$ cat src/rtl/f124.sv
// f124: 7442-style BCD decoder driving F = m1+m2+m4, a sticky non-BCD flag
// and a saturating hit counter. Define F124_REG_OUT_EN to register out.
module f124 #(
  parameter int CNT_W = 8
) (
  input  logic             a,
  input  logic             b,
  input  logic             c,
  input  logic             d,
  output logic             out,
  input  logic             clk,
  input  logic             rst,
  output logic [9:0]       dec_n,
  output logic             bcd_err,
  output logic [CNT_W-1:0] hit_cnt
);

  logic [3:0] n;
  logic       f;
  logic       non_bcd;

  assign n       = {a, b, c, d};
  assign non_bcd = (n > 4'd9);

  // Active-low one-of-ten decode; codes 10..15 leave every line high
  always_comb begin
    dec_n = '1;
    case (n)
      4'd0:    dec_n[0] = 1'b0;
      4'd1:    dec_n[1] = 1'b0;
      4'd2:    dec_n[2] = 1'b0;
      4'd3:    dec_n[3] = 1'b0;
      4'd4:    dec_n[4] = 1'b0;
      4'd5:    dec_n[5] = 1'b0;
      4'd6:    dec_n[6] = 1'b0;
      4'd7:    dec_n[7] = 1'b0;
      4'd8:    dec_n[8] = 1'b0;
      4'd9:    dec_n[9] = 1'b0;
      default: dec_n = '1;
    endcase
  end

  // F is the NAND of the three selected decoder lines
  assign f = ~(dec_n[1] & dec_n[2] & dec_n[4]);

`ifdef F124_REG_OUT_EN
  // Registered result: one cycle behind the inputs, cleared by reset
  always_ff @(posedge clk or posedge rst) begin
    if (rst) out <= 1'b0;
    else     out <= f;
  end
`else
  assign out = f;
`endif

  // Sticky flag for any non-BCD code seen at a clock edge
  always_ff @(posedge clk or posedge rst) begin
    if (rst)          bcd_err <= 1'b0;
    else if (non_bcd) bcd_err <= 1'b1;
  end

  // Count edges where F is true, holding at all-ones instead of wrapping
  always_ff @(posedge clk or posedge rst) begin
    if (rst)
      hit_cnt <= '0;
    else if (f && (hit_cnt != {CNT_W{1'b1}}))
      hit_cnt <= hit_cnt + {{(CNT_W-1){1'b0}}, 1'b1};
  end

endmodule

$ cat config.mk
export PLATFORM = ihp-sg13g2
export DESIGN_NAME = f124
export DESIGN_NICKNAME = d
export VERILOG_FILES = /design/src/rtl/f124.sv
export SDC_FILE = /design/constraint.sdc
export NUM_CORES = 1
export LEC_CHECK = 0
export ABC_AREA = 1
export BUFFER_PORTS_ARGS = -buffer_cell sg13g2_buf_4
export CAP_MARGIN = 15
export CORE_AREA = 20 20 83 86
export CTS_BUF_LIST = sg13g2_buf_4
export CTS_CLUSTER_SIZE = 7
export DETAILED_ROUTE_END_ITERATION = 10
export DIE_AREA = 0 0 103 106
export PLACE_DENSITY = 0.46
export SLEW_MARGIN = 20
export SYNTH_ARGS = -nofsm -noshare
export SYNTH_HDL_FRONTEND = slang
export SYNTH_SLANG_ARGS = --single-unit
$ cat constraint.sdc
create_clock -name clk -period 1.3 [get_ports clk]
set_clock_uncertainty 0.2 [all_clocks]
set_input_delay 0.065 -clock clk [delete_from_list [all_inputs] [get_ports clk]]
set_output_delay 0.065 -clock clk [all_outputs]
set_load 0.1 [all_outputs]
**Yosys cells after proc, flatten, opt, wreduce, memory -nomap -nowiden**

Cells that the tools add are included.

- Input port bits: 6
- Output and inout bits: 20
- Bits in registers: 9
- Word-level logic and storage cells: 29

- $lt $le $gt $ge: 1
- Reduce and logical (&&, ||, !) cells: 2
- Add/subtract/negate cells: 1
- Multiplexer cells: 10
- Bitwise gates (word level): 3
- Equal/unequal tests: 10

Operators with widths:

| operator | number |
|---|---|
| == test 4 x 3 -> 1 bit, second input constant | 4 |
| two-way mux 1 bit | 10 |
| adder 8 x 1 -> 8 bit, second input constant | 1 |
| == test 4 x 2 -> 1 bit, second input constant | 2 |
| == test 4 bit, second input constant | 2 |
| inequality test 8 bit, second input constant | 1 |
| == test 4 x 1 -> 1 bit, second input constant | 1 |
| greater-than comparator 4 bit, second input constant | 1 |
| zero test 4 bit | 1 |
| bitwise AND 1 bit | 2 |
| logical AND 1 bit | 1 |
| NOT 1 bit | 1 |

**Longest topological paths before layout**

Gate-level depths: netlist of the first run.

- Depth in word-level cells: 6
- Depth in mapped cells: 8
- Depth with buffers taken out: 7

**Worst setup path after synthesis of the first run**

OpenSTA, ideal clock, no wires.

- Path kind: input -> register
- Start point: input b
- End point: register hit_cnt[0]
- Path slack: -0.540 ns
- Required time: 0.977 ns
- Library setup time: 0.123 ns
- Buffers on the path: 1
- Stages: 7
- Data arrival time: 1.517 ns
- Cell sequence: nor2_1 > nand3_1 > nand3_1 > buf_8 > nand2_1 > nand3_1 > nand2_1

- Longest elaborated chain between the ends: 6
- Elaborated cells between the ends (all ways): 10
- Those cells by class: 3 x eq/ne; 3 x mux; 3 x bitwise; 1 x reduce/logical

RTL lines:

| element | RTL line | source |
|---|---|---|
| start, declared | 7 | `input logic b,` |
| == test 4 x 1 -> 1 bit | 28 | `case (n)` |
| two-way mux 1 bit | 28 |  |
| via dec_n[1] | 13 | `output logic [9:0] dec_n,` |
| bitwise AND 1 bit (2 in a row) | 44 | `assign f = ~(dec_n[1] & dec_n[2] & dec_n[4]);` |
| NOT 1 bit | 44 |  |
| via out | 10 | `output logic out,` |
| logical AND 1 bit | 66 | `else if (f && (hit_cnt != {CNT_W{1'b1}}))` |
| end signal, assigned | 67 | `hit_cnt <= hit_cnt + {{(CNT_W-1){1'b0}}, 1'b1};` |
| end, declared | 15 | `output logic [CNT_W-1:0] hit_cnt` |

The timed path passes the listed nets, and every way through them passes these cells.
A chain may end at the register's enable or synchronous reset.

**Worst setup path after layout of the first run**

- Start point: register hit_cnt[3]
- End point: register hit_cnt[4]

- Longest elaborated chain between the ends: 2
- Elaborated cells between the ends (all ways): 3
- Those cells by class: 1 x add/sub; 1 x eq/ne; 1 x reduce/logical

RTL lines:

| element |
|---|
| parallel branches: the longest is 2 deep, another holds adder 8 x 1 -> 8 bit |

Several ways; the timed one is not identified.

==> results of run 1 <==
## repair_timing
item / 4_1_cts / 5_1_grt
endpoints found under the setup margin: 0 / 0
setup buffers: 0 / 0
hold endpoints to repair: 2 / 0
resized for setup: 0 / 0
hold buffers: 3 / 0
## stage by stage
step           hold slack [ns]  util [%]  std cells  TNS [ns]  total power [W]
2_1_floorplan          -0.0265         -         71     -3.70         0.000772
6_report                0.0838      40.1        110         0          0.00105
3_3_place_gp            0.0624      37.5        103         0         0.000905
4_1_cts                 0.0918      40.1        110         0          0.00106
5_1_grt                  0.103      40.1        110         0          0.00110
3_5_place_dp            0.0694      37.5        103         0         0.000903
## critical path, delay by kind of cell, from the launching register on
kind	cells	cell delay, ns
buf+inv	2	0.22
flops	1	0.22
simple gates	4	0.39
## cell type report
class / count / area [um2] / share of cell area (%)
Clock inverter: 1 / 5.44 / 0.359
Timing Repair Buffer: 36 / 470 / 31.0
Inverter: 9 / 61.7 / 4.07
Multi-Input combinational cell: 52 / 494 / 32.6
Clock buffer: 3 / 43.5 / 2.87
Sequential cell: 9 / 441 / 29.1
## cells in the final DEF (no fill, tap or decap)
cell type | synthesis | layout
nand4_1 | 3 | 3
nand2_2 | 0 | 2
nand3_1 | 24 | 24
nand2_1 | 10 | 8
a21oi_1 | 2 | 2
inv_1 | 9 | 9
o21ai_1 | 2 | 2
xnor2_1 | 2 | 2
nor2_2 | 0 | 2
xor2_1 | 1 | 1
dlygate4sd3_1 | 0 | 3
nor2_1 | 3 | 1
inv_8 | 0 | 1
buf_1 | 0 | 8
nor3_2 | 1 | 1
nor4_1 | 1 | 1
buf_4 | 0 | 28
dfrbpq_1 | 9 | 9
nand2b_1 | 1 | 1
nor2b_1 | 2 | 2
## registers in the layout, summed over array words and instances, names as in the netlist
signal / count
bcd_err: 1
hit_cnt: 8
## path summary, 6_finish.rpt
path | start | end | slack [ns] | cells past startpoint
max | hit_cnt[3] | hit_cnt[4] | 0.15 | 6
min | bcd_err | bcd_err | 0.08 | 1
max reg2reg | hit_cnt[3] | hit_cnt[4] | 0.15 | 6
min reg2reg | bcd_err | bcd_err | 0.08 | 1
max in group asynchronous | rst | hit_cnt[1] | 0.32 | 4
min in group asynchronous | rst | bcd_err | 0.28 | 3
## cells by family after synthesis
| logic type | Yosys count | share of synthesized area (%) |
|---|---|---|
| flip-flops | 9 | 44.4 |
| AND/OR/NAND/NOR | 45 | 40.2 |
| XOR/XNOR | 3 | 4.39 |
| buffers and inverters | 10 | 7.31 |
| AO/OA/AOI/OAI | 4 | 3.66 |
## layer usage
| metal | routed length [um] | GRT usage, % | vias to the layer above | share of wire [%] |
|---|---|---|---|---|
| Metal1 | - | - | 329 | - |
| Metal2 | 1250 | 8.69 | 253 | 51 |
| Metal3 | 1160 | 5.50 | 10 | 47 |
| Metal4 | 50 | 0 | 0 | 2.0 |
| Metal5 | 0 | 0 | - | 0 |
## power by group through the flow
| stage | logic [W] | clock network [W] | registers, W |
|---|---|---|---|
| 2_1_floorplan | 0.000125 | 0 | 0.000647 |
| 3_3_place_gp | 0.000446 | 0 | 0.000459 |
| 3_5_place_dp | 0.000443 | 0 | 0.000459 |
| 4_1_cts | 0.000451 | 0.000154 | 0.000455 |
| 5_1_grt | 0.000478 | 0.000169 | 0.000457 |
| 6_report | 0.000443 | 0.000150 | 0.000454 |
==> impl_metrics.toml, run 1 <==
[run_status]
status = "finished clean"

[cts]
cts_root_buf = "buf_4"
clock_latency_ns = 0.17
cts_made_buffers = 3
cts_tree = "done"
clkTransAtPathRegs_ns = 0.04
htree_levels = 1
clock_sinks = 9
clockBufferDepth = 2

[synthesis]
ys_types = 15
ys.warnings.count = 1
synthTopCellsByArea = "dfrbpq_1 (44%), nand3_1 (22%), nand2_1 (7.3%), inv_1 (4.9%), nand4_1 (3.3%)"
synth.largest_area_cell = "dfrbpq_1"
syn_avg_cell_area_um2 = 14.0
syn-cell-area_um2 = 992
yosysMostFrequentCell = "nand3_1"
ys_ff_latch = 9
synth_common_cells = "nand3_1 (24), nand2_1 (10), dfrbpq_1 (9), inv_1 (9)"
syn_inst = 71
syn-num-nets = 77
synth.yosys.seq_area_share_pct = 44.4
synth_ff_type = "dfrbpq_1"
synth_top_area_share_pct = 44.4

[placed_design]
gp_congestion = 0.539
dpl_cell_area_um2 = 1420
hpwlAfterDp_um = 2050
port_buffers = 25
pre_cts_slack_ns = 0.115

[global_routing]
grt_pass1_vias = 637
grt_use_total_pct = 3.43
grt_max_degree = 9
grt_pass1_wl_um = 4040
antenna_found_initial = 0
grt_overflow = 0

[floorplanning]
core-area_um2 = 3770
initial_utilization_pct = 26.3
well_tap_count = 0
die_y_um = 106
io_pins = 26
die_x_um = 103
rows = 16
die_area_um2 = 10900

[sta]
drv_fanout = 0
period_minus_slack_ns = 1.15
finalCritPeriodShare_pct = 88.6
drv_slew = 0
fmax_mhz = 868
finalSetupViolCount = 0
max_slew_margin_pct = 90.7
final_hold_viol_count = 0
tightest_slew_ns = 0.234
rsz0062_at_grt = "no"
fin_ws_ns = 0.149

[setup_path]
cp_slowest_cell = "dfrbpq_1"
start_kind = "flip-flop"
cp.arrival_ns = 1.01
endpoint_kind = "flip-flop"
path_max_fanout = 6
crit_path_cell_trace = "inv_1 -> nor3_2 -> nand4_1 -> buf_1 -> nand3_1 -> nand2_1"
critical_path_class = "reg2reg"
cp_data_required_time_ns = 1.15
cp_slowest_stage_delay_ns = 0.22

[final_layout]
drive_gt1_share_pct = 30.9
num_antenna_cells = 0
final_net_count = 117
syn2layout_area_growth_pct = 52.7
fin_area_um2 = 1520
nFillCells = 251

[run]
cap_violations = 0

[pwr]
switchingPower_w = 0.000394
combPwrFrac_pct = 42.3
power_density_nw_per_um2 = 691
peakVddDrop_uv = 4740
clockPowerShare_pct = 14.3
p_sw_share_pct = 37.6
leakagePower_nw = 148
p_int_w = 0.000653
power_frac_seq_pct = 43.4

[route]
drt_pass1_iterations = 4
routed_wl_um = 2460
postRouteAntennaNets = 0
num_vias = 592
via_per_inst = 5.38
wire_per_inst_um = 22.4
drt_iter0_drc = 44
drc = 0

[hold_path]
hold_path_class = "reg2reg"
(Power assumes the default switching activity.)
==> inputs of run 2 (changes only) <==
--- a/config.mk
+++ b/config.mk
@@ -14,6 +14,7 @@
 export DETAILED_ROUTE_END_ITERATION = 10
 export DIE_AREA = 0 0 103 106
 export PLACE_DENSITY = 0.46
+export SETUP_SLACK_MARGIN = 0.5
 export SLEW_MARGIN = 20
 export SYNTH_ARGS = -nofsm -noshare
 export SYNTH_HDL_FRONTEND = slang
==> constraint.sdc (replaced) <==
create_clock -name clk -period 1.3 [get_ports clk]
set_clock_uncertainty 0.2 [all_clocks]
set_input_delay 0.26 -clock clk [delete_from_list [all_inputs] [get_ports clk]]
set_output_delay 0.26 -clock clk [all_outputs]
set_load 0.1 [all_outputs]
==> impl_metrics.toml, run 2 (synthesis results as in run 1) <==
[sta]
drv_fanout = 0
period_minus_slack_ns = 1.21
finalSetupViolCount = 0
tightest_slew_ns = 0.163
drv_slew = 0
fmax_mhz = 824
max_slew_margin_pct = 93.5
rsz0062_at_grt = "yes"
finalCritPeriodShare_pct = 93.4
fin_ws_ns = 0.0861
final_hold_viol_count = 0

[pwr]
switchingPower_w = 0.000460
peakVddDrop_uv = 1750
combPwrFrac_pct = 53.2
clockPowerShare_pct = 11.1
p_sw_share_pct = 33.6
power_density_nw_per_um2 = 605
leakagePower_nw = 125
power_frac_seq_pct = 35.7
p_int_w = 0.000910

[setup_path]
r2r_start = "hit_cnt[3]"
cp.arrival_ns = 0.75
critical_path_class = "in2out"
endpoint_kind = "output pin"
path_max_fanout = 4
startpoint = "b"
reg2reg_depth = 6
cp_data_required_time_ns = 0.84
start_kind = "input port"

[cts]
clock_latency_ns = 0.17
htree_levels = 1
clockBufferDepth = 2
cts_hold_buf = 0
clock_sinks = 9
clkTransAtPathRegs_ns = 0.04
cts_made_buffers = 3
cts_tree = "done"
cts_root_buf = "buf_4"

[final_layout]
drive_gt1_share_pct = 47.4
reg.largest.list = "hit_cnt: 8 flops, bcd_err: 1 flops"
top_register = "hit_cnt"
num_antenna_cells = 0
final_net_count = 140
final_common_cell = "nand3_1"
fin_area_um2 = 2260
syn2layout_area_growth_pct = 128
layout_common_cells = "nand3_1 (24), buf_1 (18), buf_8 (16)"
largest_reg_flops = 8

[placed_design]
hpwlAfterDp_um = 2050
dpl_cell_area_um2 = 1510
gp_congestion = 0.537
port_buffers = 25
pre_cts_slack_ns = -0.0201

[route]
wire_per_inst_um = 23.7
num_vias = 718
postRouteAntennaNets = 0
drt_pass1_iterations = 4
routed_wl_um = 3150
via_per_inst = 5.40
drc = 0
metal4WireLength_um = 94
drt_iter0_drc = 39
dr_wl_metal3_um = 1430
wl_metal2_um = 1610

[global_routing]
grt-busiest-layer = "Metal2"
grt_pass1_vias = 713
antenna_found_initial = 0
grt_overflow = 0
grt_use_total_pct = 3.86
use_metal4_pct = 0
grt_pass1_wl_um = 4490
metal3_usage_pct = 6.22
grt_util_metal2_pct = 9.75
grt_max_degree = 9

[floorplanning]
core-area_um2 = 3770
rows = 16
well_tap_count = 0
die_area_um2 = 10900
die_y_um = 106
initial_utilization_pct = 26.3
die_x_um = 103
io_pins = 26

[hold_path]
hold_path_class = "in2async"

[run_status]
status = "finished clean"

[run]
cap_violations = 0
==> run 2: cell types whose count changed in the layout (fill, tap and decap cells not counted) <==
cell,previous run,this run
nor4_1,1,0
dfrbpq_1,9,0
buf_16,0,11
buf_8,0,16
buf_1,8,18
buf_2,0,9
inv_8,1,3
inv_1,9,7
dlygate4sd3_1,3,0
buf_4,28,8
dfrbpq_2,0,9
a21oi_1,2,1
a21oi_2,0,1
nor4_2,0,1
==> run 2: worst max-delay path, stage by stage <==
cell     delay [ns]
buf_16         0.06
nor2_2         0.09
nand3_1        0.12
buf_1          0.11
buf_8          0.11
==> run 2: worst paths after layout <==
kind | end | slack, ns
worst min register to register | hit_cnt[4] | 0.14
max in group asynchronous | hit_cnt[2] | 0.59
worst min-delay path | bcd_err | 0.10
min in group clk | hit_cnt[4] | 0.14
worst max register to register | hit_cnt[1] | 0.14
worst max-delay path | dec_n[1] | 0.09
==> run 2: cell type report <==
type / count / area [um2]
fill: 192 / 1510
timing repair buffer: 59 / 1160
multi-input combinational: 52 / 510
sequential: 9 / 457
inverter: 9 / 87.1
clock buffer: 3 / 43.5
clock inverter: 1 / 5.44
==> run 2: what timing repair did <==
item / in CTS / in global routing
setup buffers: 6 / 11
setup endpoints to repair: 28 / 28
pin swaps: 10 / 12
gates resized for setup: 44 / 15
==> run 2: power groups by stage <==
stage,clock [W],combinational (W),sequential (W)
2_1_floorplan,0,0.000123,0.000660
3_3_place_gp,0,0.000414,0.000495
3_5_place_dp,0,0.000412,0.000495
4_1_cts,0.000158,0.000498,0.000501
5_1_grt,0.000171,0.000762,0.000494
6_report,0.000152,0.000728,0.000489
==> run 2: routing by layer <==
layer   share of wire, %  vias up
Metal5              0.57        -
Metal4               3.0        2
Metal3                45       21
Metal2                51      321
Metal1                 -      374
==> run 2: metrics by stage <==
stage	TNS (ns)	util, %	power [W]	hold WS [ns]	std cells
after floorplan	-7.54	-	0.000783	0.169	71
after global placement	-0.0387	39.9	0.000908	0.0778	112
after detailed placement	-0.0270	39.9	0.000907	0.0796	112
after CTS	0	53.2	0.00116	0.0996	122
after global routing	0	60.0	0.00143	0.0999	133
final	0	60.0	0.00137	0.103	133
==> inputs of run 3 (changes only) <==
--- a/config.mk
+++ b/config.mk
@@ -8,12 +8,14 @@
 export ABC_AREA = 1
 export BUFFER_PORTS_ARGS = -buffer_cell sg13g2_buf_4
 export CAP_MARGIN = 15
+export CELL_PAD_IN_SITES_DETAIL_PLACEMENT = 1
+export CELL_PAD_IN_SITES_GLOBAL_PLACEMENT = 1
 export CORE_AREA = 20 20 83 86
 export CTS_BUF_LIST = sg13g2_buf_4
 export CTS_CLUSTER_SIZE = 7
 export DETAILED_ROUTE_END_ITERATION = 10
 export DIE_AREA = 0 0 103 106
-export PLACE_DENSITY = 0.46
+export PLACE_DENSITY = 0.59
 export SETUP_SLACK_MARGIN = 0.5
 export SLEW_MARGIN = 20
 export SYNTH_ARGS = -nofsm -noshare
==> impl_metrics.toml, run 3 (synthesis results as in run 1) <==
[final_layout]
syn2layout_area_growth_pct = 122
utilization_pct = 58.5
final_net_count = 139
nFillCells = 250
largest_reg_flops = 8
layout_common_cells = "nand3_1 (24), buf_1 (21), buf_8 (13)"
reg.largest.list = "hit_cnt: 8 flops, bcd_err: 1 flops"
multi_input_area_um2 = 504
seq_area_um2 = 457
final_common_cell = "nand3_1"
drive_gt1_share_pct = 43.9
num_antenna_cells = 0
top_register = "hit_cnt"

[setup_path]
path_max_fanout = 3
cp_data_required_time_ns = 0.84
critical_path_class = "in2out"
cp_slowest_stage_delay_ns = 0.13
r2r_setup_slack_ns = 0.15
cp_slowest_cell = "buf_8"
crit_path_frequent_cell = "nand3_1"
crit_path_cell_trace = "buf_16 -> nor2_2 -> nand3_1 -> nand3_1 -> buf_8"
start_kind = "input port"
cp.arrival_ns = 0.76
endpoint_kind = "output pin"

[global_routing]
grt_max_degree = 8
grt_use_total_pct = 4.24
antenna_found_initial = 0
grt_pass1_vias = 766
grt_overflow = 0
grt_pass1_wl_um = 4930

[hold_path]
hold_path_class = "in2async"

[floorplanning]
die_x_um = 103
die_area_um2 = 10900
io_pins = 26
well_tap_count = 0
die_y_um = 106
core-area_um2 = 3770
initial_utilization_pct = 26.3
rows = 16

[sta]
period_minus_slack_ns = 1.22
max_slew_margin_pct = 93.6
final_hold_viol_count = 0
drv_fanout = 0
finalSetupViolCount = 0
fin_ws_ns = 0.0812
tightest_slew_ns = 0.160
drv_slew = 0
finalCritPeriodShare_pct = 93.8
fmax_mhz = 820
rsz0062_at_grt = "yes"
tns_ns = 0
holdWs_ns = 0.128

[route]
drc = 0
wire_per_inst_um = 24.5
num_vias = 697
routed_wl_um = 3240
postRouteAntennaNets = 0
via_per_inst = 5.28
drt_pass1_iterations = 3
drt_iter0_drc = 23

[cts]
cts_tree = "done"
cts_root_buf = "buf_4"
clock_sinks = 9
cts_made_buffers = 3
cts_hold_buf = 0
clkTransAtPathRegs_ns = 0.04
clock_latency_ns = 0.17
htree_levels = 1
clockBufferDepth = 2

[placed_design]
pre_cts_slack_ns = -0.0320
hpwlAfterDp_um = 2280
port_buffers = 25
gp_congestion = 0.507

[pwr]
peakVddDrop_uv = 2840
leakagePower_nw = 112
power_density_nw_per_um2 = 600
fin_total_pwr_w = 0.00132

[run_status]
status = "finished clean"

[run]
cap_violations = 0
## run 3: final cells by class
class / instances / share of cell area (%)
Timing Repair Buffer: 58 / 50.2
Multi-Input combinational cell: 52 / 22.9
Sequential cell: 9 / 20.7
Inverter: 9 / 3.95
Clock buffer: 3 / 1.97
Clock inverter: 1 / 0.247
## run 3: metal layers
layer / part of all wire (%) / vias up / routed length [um] / track usage (%)
Metal1: - / 372 / - / -
Metal3: 41 / 6 / 1320 / 6.39
Metal4: 0.56 / 0 / 18 / 0
Metal2: 59 / 319 / 1900 / 11.3
Metal5: 0 / - / 0 / 0
## run 3: path summary, 6_finish.rpt
kind,from,cells past startpoint,end
max,a,5,out
min in group clk,hit_cnt[4],2,hit_cnt[4]
min,rst,2,bcd_err
max reg2reg,hit_cnt[0],6,hit_cnt[0]
min reg2reg,hit_cnt[4],2,hit_cnt[4]
max in group asynchronous,rst,3,hit_cnt[4]
## run 3: critical path, delay by kind of cell
family	cells	cell delay, ns
buffers and inverters	2	0.19
and+or+nand+nor	3	0.31
## run 3: per-stage QoR
step	area, um2	instances
after floorplan	1040	71
after global placement	1520	114
after detailed placement	1520	114
after CTS	2040	125
after global routing	2210	132
final	2210	132
## run 3: what timing repair did
action,in CTS,in global routing
endpoints found under the setup margin,28,28
pin swaps,15,7
setup buffers,7,7
hold endpoints to repair,0,0
resized for setup,44,10
## run 3: power by group
part | switching [W] | total [W] | internal, W
registers | 0.0000303 | 0.000478 | 0.000447
clock network | 0.0000635 | 0.000150 | 0.0000869
logic | 0.000352 | 0.000696 | 0.000343
total | 0.000446 | 0.00132 | 0.000878
